<file path="src/rtl/seq_1101_tx.sv">
// Serial frame transmitter: preamble 1101, DATA_W payload bits MSB first, idle gap.
// Define SEQ_TX_PARITY_EN to append an even-parity bit after the payload.
module seq_1101_tx #(
    parameter int DATA_W = 8,
    parameter int GAP    = 1
) (
    input  logic              CLK,
    input  logic              RST,
    input  logic [DATA_W-1:0] DATA_IN,
    input  logic              VALID,
    output logic              READY,
    output logic              OUT,
    output logic              BUSY,
    output logic              DONE
);

    localparam int CNT_W = $clog2(DATA_W + 1);

    localparam logic [2:0] S_IDLE = 3'd0;
    localparam logic [2:0] S_PRE  = 3'd1;
    localparam logic [2:0] S_DATA = 3'd2;
`ifdef SEQ_TX_PARITY_EN
    localparam logic [2:0] S_PAR  = 3'd3;
`endif
    localparam logic [2:0] S_GAP  = 3'd4;

    localparam logic [2:0]       S_END    = (GAP == 0) ? S_IDLE : S_GAP;
    localparam logic [3:0]       PREAMBLE = 4'b1101;
    localparam logic [3:0]       PRE_LAST = 4'd4;
    localparam logic [3:0]       GAP_LAST = 4'(GAP);
    localparam logic [CNT_W-1:0] BIT_LAST = CNT_W'(DATA_W);
    localparam logic [CNT_W-1:0] BIT_ONE  = CNT_W'(1);

    logic [2:0]        state_q,   state_d;
    logic [CNT_W-1:0]  bit_cnt_q, bit_cnt_d;
    logic [3:0]        aux_cnt_q, aux_cnt_d;
    logic [DATA_W-1:0] shreg_q,   shreg_d;
    logic              out_q,     out_d;
    logic              done_q,    done_d;
`ifdef SEQ_TX_PARITY_EN
    logic              par_q,     par_d;
`endif

    // OUT is registered from the next state, so the first preamble bit
    // appears in the cycle right after the handshake edge.
    always_comb begin
        state_d   = state_q;
        bit_cnt_d = bit_cnt_q;
        aux_cnt_d = aux_cnt_q;
        shreg_d   = shreg_q;
        out_d     = 1'b0;
        done_d    = 1'b0;
`ifdef SEQ_TX_PARITY_EN
        par_d     = par_q;
`endif
        case (state_q)
            S_IDLE: begin
                if (VALID) begin
                    state_d   = S_PRE;
                    aux_cnt_d = 4'd1;
                    bit_cnt_d = '0;
                    shreg_d   = DATA_IN;
                    out_d     = PREAMBLE[3];
`ifdef SEQ_TX_PARITY_EN
                    par_d     = ^DATA_IN;
`endif
                end
            end
            S_PRE: begin
                if (aux_cnt_q < PRE_LAST) begin
                    out_d     = PREAMBLE[~aux_cnt_q[1:0]];
                    aux_cnt_d = aux_cnt_q + 4'd1;
                end else begin
                    state_d   = S_DATA;
                    out_d     = shreg_q[DATA_W-1];
                    shreg_d   = shreg_q << 1;
                    bit_cnt_d = BIT_ONE;
                end
            end
            S_DATA: begin
                if (bit_cnt_q < BIT_LAST) begin
                    out_d     = shreg_q[DATA_W-1];
                    shreg_d   = shreg_q << 1;
                    bit_cnt_d = bit_cnt_q + BIT_ONE;
                end else begin
`ifdef SEQ_TX_PARITY_EN
                    state_d   = S_PAR;
                    out_d     = par_q;
`else
                    state_d   = S_END;
                    aux_cnt_d = 4'd1;
                    done_d    = 1'b1;
`endif
                end
            end
`ifdef SEQ_TX_PARITY_EN
            S_PAR: begin
                state_d   = S_END;
                aux_cnt_d = 4'd1;
                done_d    = 1'b1;
            end
`endif
            S_GAP: begin
                if (aux_cnt_q < GAP_LAST) begin
                    aux_cnt_d = aux_cnt_q + 4'd1;
                end else begin
                    state_d = S_IDLE;
                end
            end
            default: begin
                state_d   = S_IDLE;
                aux_cnt_d = '0;
                bit_cnt_d = '0;
            end
        endcase
    end

    always_ff @(posedge CLK) begin
        if (!RST) begin
            state_q   <= S_IDLE;
            bit_cnt_q <= '0;
            aux_cnt_q <= '0;
            shreg_q   <= '0;
            out_q     <= 1'b0;
            done_q    <= 1'b0;
`ifdef SEQ_TX_PARITY_EN
            par_q     <= 1'b0;
`endif
        end else begin
            state_q   <= state_d;
            bit_cnt_q <= bit_cnt_d;
            aux_cnt_q <= aux_cnt_d;
            shreg_q   <= shreg_d;
            out_q     <= out_d;
            done_q    <= done_d;
`ifdef SEQ_TX_PARITY_EN
            par_q     <= par_d;
`endif
        end
    end

    assign READY = (state_q == S_IDLE);
    assign BUSY  = (state_q != S_IDLE);
    assign OUT   = out_q;
    assign DONE  = done_q;

endmodule

</file>
<file path="config.mk">
export PLATFORM = ihp-sg13g2
export DESIGN_NAME = seq_1101_tx
export DESIGN_NICKNAME = d
export VERILOG_FILES = /design/src/rtl/seq_1101_tx.sv
export SDC_FILE = /design/constraint.sdc
export NUM_CORES = 1
export LEC_CHECK = 0
export BUFFER_PORTS_ARGS = -buffer_cell sg13g2_buf_4
export CORE_MARGIN = 24
export CORE_UTILIZATION = 42
export CTS_BUF_LIST = sg13g2_buf_8
export DETAILED_ROUTE_END_ITERATION = 8
export SETUP_SLACK_MARGIN = 0.1
export SLEW_MARGIN = 20
export SYNTH_ARGS = -nofsm -noshare
export SYNTH_HDL_FRONTEND = slang
export SYNTH_SLANG_ARGS = --single-unit
</file>
<file path="constraint.sdc">
create_clock -name CLK -period 1.4 [get_ports CLK]
set_input_delay 0.14 -clock CLK [delete_from_list [all_inputs] [get_ports CLK]]
set_output_delay 0.14 -clock CLK [all_outputs]
set_load 0.01 [all_outputs]
</file>
==> results of run 1 <==
-- worst max-delay path by stage --
| stage | from | to | slack [ns] | depth (start not counted) |
|---|---|---|---|---|
| 2_1_floorplan | state_q[1] | shreg_q[4] | 0.41 | 6 |
| 3_3_place_gp | state_q[1] | shreg_q[1] | 0.23 | 7 |
| 3_5_place_dp | state_q[1] | shreg_q[3] | 0.22 | 7 |
| 4_1_cts | state_q[1] | shreg_q[3] | 0.18 | 7 |
| 5_1_grt | state_q[1] | shreg_q[5] | 0.1 | 7 |
| 6_report | state_q[1] | shreg_q[6] | 0.21 | 7 |
-- metal layers --
layer | GRT usage [%] | up-vias | share of wire (%) | routed length, um
Metal5 | 0 | - | 0 | 0
Metal4 | 0 | 0 | 4.2 | 167
Metal3 | 6.013 | 38 | 43 | 1693
Metal2 | 9.766 | 462 | 53 | 2076
Metal1 | - | 601 | - | -
-- critical path, stage by stage (launching register included) --
cell	delay [ns]
dfrbpq_1	0.23
buf_1	0.13
nand2b_1	0.09
a21oi_1	0.07
o21ai_1	0.17
buf_1	0.18
nor2b_1	0.13
nor3_1	0.05
-- state kept, by name, indices dropped and copies added (netlist names) --
signal     cells
DONE           1
state_q        3
shreg_q        8
aux_cnt_q      4
OUT            1
bit_cnt_q      4
-- power groups by stage --
stage	Combinational [mW]	Sequential, mW	Clock, mW
global placement	0.155	0.868	0
detailed placement	0.158	0.869	0
global route	0.177	0.864	0.471
floorplan	0.114	0.867	0
CTS	0.159	0.862	0.442
finish	0.159	0.862	0.425
-- cells in the mapped netlist, types with 3 or more instances --
cell	n	share of area [%]
nand2_1	11	3.4
nand2b_1	10	3.9
o21ai_1	8	3.1
or2_1	4	1.6
nor2b_1	10	3.9
or4_1	3	1.9
nor3_2	4	2.8
nand3_1	5	1.9
dfrbpq_1	21	44
a21oi_1	11	4.3
mux2_1	9	7.0
nor3_1	9	3.5
and2_1	4	1.6
inv_1	4	0.93
a21o_1	3	1.6
nor2_1	14	4.3
-- per-stage QoR --
stage	instance area, um2	cells	hold WS [ns]
final	2816	196	0.1860
after global routing	2816	196	0.1815
after CTS	2814	196	0.1815
after detailed placement	2680	188	0.2949
after global placement	2680	188	0.2859
after floorplan	2484	170	0.2732
-- cell type report --
| class | instances | area [um2] | share of cell area, % |
|---|---|---|---|
| Sequential cell | 21 | 1029 | 36.53 |
| Timing Repair Buffer | 24 | 277.6 | 9.858 |
| Clock inverter | 3 | 16.33 | 0.5799 |
| Clock buffer | 5 | 117.9 | 4.188 |
| Multi-Input combinational cell | 117 | 1194 | 42.40 |
| Inverter | 5 | 29.03 | 1.031 |
| Tie cell | 21 | 152.4 | 5.412 |
-- cell families after synthesis --
group | after synthesis | synth area share [%]
DFF | 21 | 43.99
xor gates and xnor gates | 1 | 0.6206
AOI/OAI and AO/OA | 23 | 9.620
other | 1 | 0.3103
muxes | 9 | 6.982
buffers and inverters | 11 | 4.655
and+or+nand+nor | 84 | 33.82
==> impl_metrics.csv, run 1 <==
group,metric,value,unit
timing,finClkSkew,0.001774,ns
worst_setup_path,worst_ep_required_time,1.41,ns
pwr,seqPwrFrac,59.6,%
clock_network,cts_num_sinks,21,
finish,mostFrequentLayoutCells,"dfrbpq_1, tiehi, nor2_1, buf_4",
logic_synthesis,postSynth.topFlopCell,"dfrbpq_1",
finish,utilization,52.70,%
drt,drt_first_pass_iters,4,
pwr,power.share.clock,29.4,%
global_route,grt_overflow,0,
clock_network,clkLatencyLatePin,0.14,ns
worst_setup_path,rrSetupSlack,0.21,ns
global_route,initial_antenna_violation_count,0,
timing,max_freq,837.9,MHz
drt,wl_per_cell,20.09,um
pwr,switching_share,16.90,%
finish,layout_filler_cell_count,309,
job,cap_viol_max_count,0,
logic_synthesis,postSynthRegisterBits,21,
logic_synthesis,post_synth.cell_area_avg,15.59,um2
die,start_util,43.77,%
pwr,vdd_drop_max,8845,uV
finish,synthToLayoutAreaGrowth,20.40,%
clock_network,clock_pin_slew_on_the_worst_setup_and_hold_paths,0.03,ns
pwr,cellPowerDensity,513.5,mW/mm2
logic_synthesis,number_of_library_cell_types_mapped_by_synthesis,30,
drt,remaining_drc_errors,0,
drt,via_per_inst,5.617,
drt,drt-initial-drc-count,55,
timing,grt_setup_unrepaired,"yes",
clock_network,ctsHtreeMaxLevel,2,
pwr,design_power_total,1.446,mW
clock_network,tritoncts,"done",
timing,layout_setup_ws,0.2065,ns
worst_setup_path,criticalPathCategory,"reg2reg",
min_path,min_path_type,"in2reg",
die,placeableCoreArea,0.005343,mm2
die,rows,19,
logic_synthesis,synthesis.instances,150,
min_path,hold_start,"RST",
die,ioPinCount,15,
logic_synthesis,synth.yosys.seq_area_share,43.99,%
place,dpl.hpwl,3077,um
timing,finalHoldViolCount,0,
logic_synthesis,mappedNetlistArea,0.002339,mm2
clock_network,cts_buffers,5,
timing,totalNegativeSetupSlack,0,ns
timing,slew_headroom,89.92,%
worst_setup_path,critical_path.startpoint_type,"flop",
outcome,run_status,"complete, no violations",
pwr,share_comb_of_total_power,11.0,%
global_route,grt_pass1_wl,6616,um
die,floorplan.die.height,122.6,um
worst_setup_path,reg2regPathDepth,7,
clock_network,cts_buffer_depth,2,
logic_synthesis,yosysWarnings,1,
global_route,grt_pass1_vias,1100,
timing,fanout_violations,0,
global_route,grt_start_max_net_pins,9,
worst_setup_path,r2r_start,"state_q[1]",
pwr,switchingPower,244.3,uW
clock_network,clockRootBuffer,"buf_8",
timing,finalWorstPathRequiredPeriod,1.194,ns
finish,diodes,0,
worst_setup_path,cp_max_fo,7,
min_path,min_to,"aux_cnt_q[3]",
place,post-place-ws,0.2243,ns
timing,finalSetupViolCount,0,
pwr,p_int,1.202,mW
worst_setup_path,end_kind,"flop",
timing,tightestPinTransition,0.2528,ns
drt,antenna_violating_nets_post_route,0,
place,gpl_wtd_cong,0.4585,
drt,detail_route.wirelength,3937,um
clock_network,cts-resized-gates,0,
timing,final_min_period_over_clock_period,85.25,%
min_path,hold-path-cell-count,2,
worst_setup_path,crit-reg2reg-capture,"shreg_q[6]",
global_route,grt.total_usage,3.838,%
clock_network,ctsHoldBuffers,0,
clock_network,post_cts.repair.setup_buffers,0,
place,port-buffer-count,14,
timing,timing.final.max_slew_violations,0,
die,fp.dieArea,0.01504,mm2
die,floorplan.tapcells,0,
drt,routed-via-count,1101,
pwr,cellLeakagePower,171.6,nW
finish,fin_nets,206,
worst_setup_path,cp.arrival,1.21,ns
finish,drive_above_1_share,14.80,%
die,floorplan.die.width,122.6,um
(Power assumes the default switching activity.)
==> inputs of run 2 (changes only) <==
--- a/config.mk
+++ b/config.mk
@@ -7,9 +7,10 @@
 export LEC_CHECK = 0
 export BUFFER_PORTS_ARGS = -buffer_cell sg13g2_buf_4
 export CORE_MARGIN = 24
-export CORE_UTILIZATION = 42
+export CORE_UTILIZATION = 60
 export CTS_BUF_LIST = sg13g2_buf_8
 export DETAILED_ROUTE_END_ITERATION = 8
+export PLACE_DENSITY = 0.83
 export SETUP_SLACK_MARGIN = 0.1
 export SLEW_MARGIN = 20
 export SYNTH_ARGS = -nofsm -noshare
==> run 2 against run 1 <==
Effect of this change:
- maximum frequency increased by 0.82%
- hold slack better by 0.0061 ns
- wire length rose by 1.1%
- global-route usage increased by 0.92 points
- total power up 0.51%
- final cell count did not move
- via count grew 0.73%
- largest cell class unchanged
- sequential power about the same
- sequential cell count did not move
- critical path depth stayed put
==> impl_metrics.csv, run 2 (same netlist as run 1, synthesis figures left out) <==
group,metric,value,unit
place,gpl_wtd_cong,0.4894,
timing,grt_setup_unrepaired,"no",
timing,final_min_period_over_clock_period,84.56,%
finish,diodes,0,
finish,number_of_flip_flops_in_the_largest_register,8,
finish,stdcell_count,196,
drt,wl_per_cell,20.30,um
timing,totalNegativeSetupSlack,0,ns
drt,detail_route.wirelength,3979,um
global_route,grt.total_usage,4.760,%
clock_network,clkLatencyLatePin,0.14,ns
timing,layout_setup_ws,0.2162,ns
timing,fanout_violations,0,
timing,tightestPinTransition,0.2390,ns
clock_network,ctsHoldBuffers,0,
finish,finalInstanceArea,0.002814,mm2
die,floorplan.die.width,110.4,um
drt,antenna_violating_nets_post_route,0,
clock_network,clock_pin_slew_on_the_worst_setup_and_hold_paths,0.03,ns
die,rows,15,
finish,largest_regs,"shreg_q: 8 flops, aux_cnt_q: 4 flops, bit_cnt_q: 4 flops",
pwr,vdd_drop_max,5030,uV
outcome,run_status,"complete, no violations",
global_route,grt_overflow,0,
place,placedInstanceArea,0.002680,mm2
global_route,grt_pass1_vias,1053,
timing,finClkSkew,0.004252,ns
clock_network,cts_buffer_depth,2,
clock_network,clockRootBuffer,"buf_8",
die,placeableCoreArea,0.003538,mm2
drt,routed-via-count,1109,
place,port-buffer-count,14,
pwr,design_power_total,1.454,mW
finish,synthToLayoutAreaGrowth,20.33,%
finish,mostFrequentLayoutCells,"dfrbpq_1, tiehi, nor2_1, buf_4",
worst_setup_path,critical_path.startpoint_type,"flop",
die,floorplan.tapcells,0,
timing,finalSetupViolCount,0,
timing,timing.final.max_slew_violations,0,
min_path,min_path_type,"in2reg",
worst_setup_path,criticalPathCategory,"reg2reg",
finish,drive_above_1_share,14.29,%
global_route,grt_start_max_net_pins,9,
finish,fin_nets,206,
job,cap_viol_max_count,0,
timing,finalWorstPathRequiredPeriod,1.184,ns
global_route,initial_antenna_violation_count,0,
worst_setup_path,cp.arrival,1.20,ns
drt,drt-initial-drc-count,70,
die,ioPinCount,15,
drt,remaining_drc_errors,0,
clock_network,cts_num_sinks,21,
pwr,cellLeakagePower,63.95,nW
timing,slew_headroom,90.47,%
finish,top_register,"shreg_q",
clock_network,cts_buffers,5,
timing,finalHoldViolCount,0,
clock_network,ctsHtreeMaxLevel,2,
die,fp.dieArea,0.01220,mm2
timing,max_freq,844.7,MHz
place,place.detailed.instances,188,
finish,utilization,79.54,%
worst_setup_path,end_kind,"flop",
worst_setup_path,cp_max_fo,8,
finish,layout_filler_cell_count,146,
place,post-place-ws,0.2560,ns
worst_setup_path,worst_ep_required_time,1.42,ns
drt,via_per_inst,5.658,
timing,timing.hold.ws,0.1921,ns
die,floorplan.die.height,110.4,um
global_route,grt_pass1_wl,6350,um
clock_network,cts-resized-gates,0,
pwr,cellPowerDensity,516.5,mW/mm2
clock_network,tritoncts,"done",
clock_network,post_cts.repair.setup_buffers,0,
place,dpl.hpwl,3113,um
die,start_util,66.10,%
drt,drt_first_pass_iters,4,
run 2: layout make-up:
cell class	count	area [um2]	area share (%)
Inverter	5	29.03	1.032
Clock buffer	5	117.9	4.191
Multi-Input combinational cell	117	1194	42.42
Clock inverter	3	16.33	0.5803
Tie cell	21	152.4	5.416
Sequential cell	21	1029	36.56
Timing Repair Buffer	24	275.8	9.800
run 2: final timing paths:
check / from / end / slack [ns] / depth (start not counted)
setup / recovery: state_q[1] / shreg_q[3] / 0.22 / 7
hold / removal: RST / aux_cnt_q[3] / 0.19 / 2
setup reg to reg: state_q[1] / shreg_q[3] / 0.22 / 7
hold reg to reg: shreg_q[0] / shreg_q[0] / 0.30 / 2
run 2: worst max-delay path: stages (launching register included):
cell and delay (ns):
dfrbpq_1 0.23, buf_1 0.15, nand2b_1 0.10, a21oi_1 0.08, o21ai_1 0.13, buf_1 0.17, nor2b_1 0.15, nor3_2 0.05
run 2: power by group:
part           switching (mW)  internal, mW
clock network           0.161         0.270
logic                  0.0771        0.0827
registers              0.0139         0.849
run 2: layer usage:
layer | routed length (um) | track usage (%) | vias up
Metal1 | - | - | 603
Metal2 | 2191 | 12.98 | 471
Metal3 | 1622 | 6.802 | 33
Metal4 | 159 | 0 | 2
Metal5 | 6 | 0 | -
==> inputs of run 3 (changes only) <==
--- a/config.mk
+++ b/config.mk
@@ -5,12 +5,13 @@
 export SDC_FILE = /design/constraint.sdc
 export NUM_CORES = 1
 export LEC_CHECK = 0
+export ABC_AREA = 1
 export BUFFER_PORTS_ARGS = -buffer_cell sg13g2_buf_4
-export CORE_MARGIN = 24
-export CORE_UTILIZATION = 60
+export CORE_AREA = 24 24 87 90
 export CTS_BUF_LIST = sg13g2_buf_8
 export DETAILED_ROUTE_END_ITERATION = 8
-export PLACE_DENSITY = 0.83
+export DIE_AREA = 0 0 111 114
+export PLACE_DENSITY = 0.82
 export SETUP_SLACK_MARGIN = 0.1
 export SLEW_MARGIN = 20
 export SYNTH_ARGS = -nofsm -noshare
==> constraint.sdc (replaced) <==
create_clock -name CLK -period 1.1 [get_ports CLK]
set_input_delay 0.11 -clock CLK [delete_from_list [all_inputs] [get_ports CLK]]
set_output_delay 0.11 -clock CLK [all_outputs]
set_load 0.01 [all_outputs]
==> run 3 against run 2 <==
Effect of this change:
- area after synthesis decreased by 1.6%
- final area increased by 5.0%
- utilization decreased by 1.8 points
- clock power increased by 26%
- sequential cell count unchanged
- synthesized cell count increased by 15%
- first-iteration DRC count increased by 11%
- count of clock-buffer cells in the layout unchanged
- non-clock buffer count increased by 6
- sequential power increased by 31%
- combinational power increased by 82%
- sequential share of layout area decreased by 1.6 points
==> impl_metrics.csv, run 3 <==
group,metric,value,unit
pwr,vdd_drop_max,9144,uV
drt,detail_route.wirelength,4015,um
clock_network,ctsHoldBuffers,0,
min_path,min_path_type,"in2reg",
global_route,grt.total_usage,4.503,%
clock_network,clockRootBuffer,"buf_8",
clock_network,clkLatencyLatePin,0.14,ns
clock_network,ctsHtreeMaxLevel,2,
global_route,grt_start_max_net_pins,9,
die,floorplan.die.width,111,um
worst_setup_path,r2r_start,"state_q[1]",
worst_setup_path,source_of_the_critical_timing_path,"state_q[1]",
finish,mostFrequentLayoutCells,"nor2_1, nand2_1, tiehi, nor2_2, dfrbpq_1",
place,place.detailed.instances,212,
timing,finalSetupViolCount,0,
timing,finClkSkew,0.003766,ns
die,ioPinCount,15,
logic_synthesis,yosysWarnings,1,
timing,max_freq,1008,MHz
worst_setup_path,reg2regPathDepth,8,
outcome,run_status,"complete, no violations",
logic_synthesis,yosys-top-cells-area,"dfrbpq_1, nor2_1, nand2_1, nor2b_1, nor2_2",
finish,most_common_library_cell_in_the_layout_ignoring_fill_and_taps,"nor2_1",
worst_setup_path,critical_path.most_common_cell,"nand2_1",
drt,drt_first_pass_iters,4,
logic_synthesis,yosys-mux-area-fraction,0,%
global_route,initial_antenna_violation_count,0,
timing,finalHoldViolCount,0,
finish,drive_above_1_share,28.51,%
pwr,cellLeakagePower,71.30,nW
worst_setup_path,critPathSlowestCell,"dfrbpq_2",
drt,wl_per_cell,17.61,um
pwr,cellPowerDensity,664.3,mW/mm2
drt,antenna_violating_nets_post_route,0,
logic_synthesis,post-synth-top-area-cell,"dfrbpq_1",
logic_synthesis,number_of_library_cell_types_mapped_by_synthesis,19,
timing,finalWorstPathRequiredPeriod,0.9919,ns
logic_synthesis,synthXorXnorAreaFrac,0,%
worst_setup_path,crit_path_max_incr_delay,0.22,ns
timing,timing.final.max_slew_violations,0,
logic_synthesis,compound_gate_fraction_of_synth_area,4.492,%
place,gpl_wtd_cong,0.4996,
finish,diodes,0,
logic_synthesis,synth_top_cells_by_count,"nor2_1, nand2_1, dfrbpq_1, inv_1, nor2b_1",
worst_setup_path,worst_ep_required_time,1.12,ns
place,dpl.hpwl,3123,um
logic_synthesis,post_synth.cell_area_avg,13.39,um2
worst_setup_path,criticalPathCategory,"reg2reg",
logic_synthesis,post-synth-top-count-cell,"nor2_1",
logic_synthesis,synth.yosys.seq_area_share,44.68,%
timing,grt_setup_unrepaired,"yes",
timing,timing.hold.ws,0.1463,ns
die,placeableCoreArea,0.003803,mm2
worst_setup_path,setup.worst_path.end,"shreg_q[2]",
clock_network,cts_buffers,5,
logic_synthesis,postSynth.topFlopCell,"dfrbpq_1",
clock_network,clock_pin_slew_on_the_worst_setup_and_hold_paths,0.03,ns
timing,slew_headroom,92.62,%
clock_network,cts_buffer_depth,2,
drt,remaining_drc_errors,0,
die,start_util,60.54,%
die,floorplan.die.height,114,um
drt,drt-initial-drc-count,78,
job,cap_viol_max_count,0,
die,fp.dieArea,0.01265,mm2
logic_synthesis,combinational_family_with_the_most_area_after_synthesis,"simple AND/OR/NAND/NOR gates",
finish,top_register,"shreg_q",
finish,number_of_flip_flops_in_the_largest_register,8,
global_route,grt_pass1_vias,1131,
worst_setup_path,rrSetupSlack,0.11,ns
drt,via_per_inst,5.061,
clock_network,cts_num_sinks,21,
die,floorplan.tapcells,0,
drt,routed-via-count,1154,
timing,fanout_violations,0,
worst_setup_path,end_kind,"flop",
finish,synthToLayoutAreaGrowth,28.37,%
timing,final_min_period_over_clock_period,90.17,%
timing,tightestPinTransition,0.1852,ns
worst_setup_path,crit-reg2reg-capture,"shreg_q[2]",
clock_network,tritoncts,"done",
pwr,design_power_total,1.963,mW
finish,multi_input_area,0.001174,mm2
logic_synthesis,share_of_synthesized_cell_area_in_and_or_nand_and_nor_gates,44.21,%
finish,stdcell_count,228,
finish,largest_regs,"shreg_q: 8 flops, aux_cnt_q: 4 flops, bit_cnt_q: 4 flops",
finish,layout_filler_cell_count,177,
worst_setup_path,cp.arrival,1.02,ns
place,port-buffer-count,14,
die,rows,16,
logic_synthesis,synth_top_area_share,44.68,%
logic_synthesis,postSynthRegisterBits,21,
timing,totalNegativeSetupSlack,0,ns
finish,fin_nets,238,
logic_synthesis,synthesis.instances,172,
worst_setup_path,critical_path.startpoint_type,"flop",
worst_setup_path,worstPathCellList,"nor3_2 > inv_1 > nand2_1 > nor2b_2 > buf_8 > nand2_1 > nand2_1 > nor2_2",
global_route,grt_overflow,0,
global_route,grt_pass1_wl,6422,um
logic_synthesis,mappedNetlistArea,0.002302,mm2
worst_setup_path,cp_max_fo,8,
finish,area.sequential,0.001034,mm2
run 3: cell types whose count changed after synthesis, sizes merged, moves of 4 or more:
cell,before,now
mux2,9,0
nor3,13,7
inv,5,17
nor2b,11,17
or2,4,0
nand2,11,36
and2,4,0
buf,6,2
nand2b,11,2
o21ai,8,1
nor2,15,49
run 3: power by group:
group	total (mW)	switching, mW	internal (mW)
sequential	1.13	0.0248	1.10
combinational	0.292	0.152	0.140
clock	0.543	0.200	0.343
run 3: logic make-up (layout without fill, tap and decap cells):
logic type,after synthesis,count (layout)
AND/OR/NAND/NOR,120,120
flip-flops,21,21
buffers and inverters,19,55
AO/OA/AOI/OAI,11,11
other,1,21
run 3: worst min-delay path by stage:
stage                     from      endpoint  cells after the start
after floorplan            RST    shreg_q[5]                      2
after global placement     RST  aux_cnt_q[2]                      3
after detailed placement   RST  aux_cnt_q[2]                      3
after CTS                  RST  aux_cnt_q[2]                      3
after global routing       RST  aux_cnt_q[2]                      3
final                      RST  aux_cnt_q[2]                      3
run 3: timing repair:
item	in CTS	in global routing
endpoints found under the setup margin	11	17
gates resized for setup	3	18
pin swaps	1	10
setup buffers	4	4
run 3: area by class of cell:
class	instances	area share [%]
Clock inverter	3	0.5525
Tie cell	21	5.157
Inverter	17	3.438
Clock buffer	5	3.990
Timing Repair Buffer	30	12.15
Sequential cell	21	34.99
Multi-Input combinational cell	131	39.72
run 3: metal layers:
metal / up-vias / GRT usage, % / routed length, um
Metal2: 480 / 11.65 / 2263
Metal4: 0 / 0.3857 / 203
Metal1: 638 / - / -
Metal3: 36 / 6.706 / 1548
Metal5: - / 0 / 0
run 3: critical path, delay by kind of cell (launching register included):
kind	cells	cell delay, ns
flops	1	0.22
buf+inv	2	0.20
simple gates	6	0.46
run 3: stage by stage:
stage,utilization [%],instance area (um2),worst slack (ns)
global route,77.72,2956,0.04232
floorplan,-,2451,0.1126
finish,77.72,2956,0.1081
global placement,70.94,2698,0.09403
CTS,75.48,2870,0.1049
detailed placement,70.94,2698,0.07131
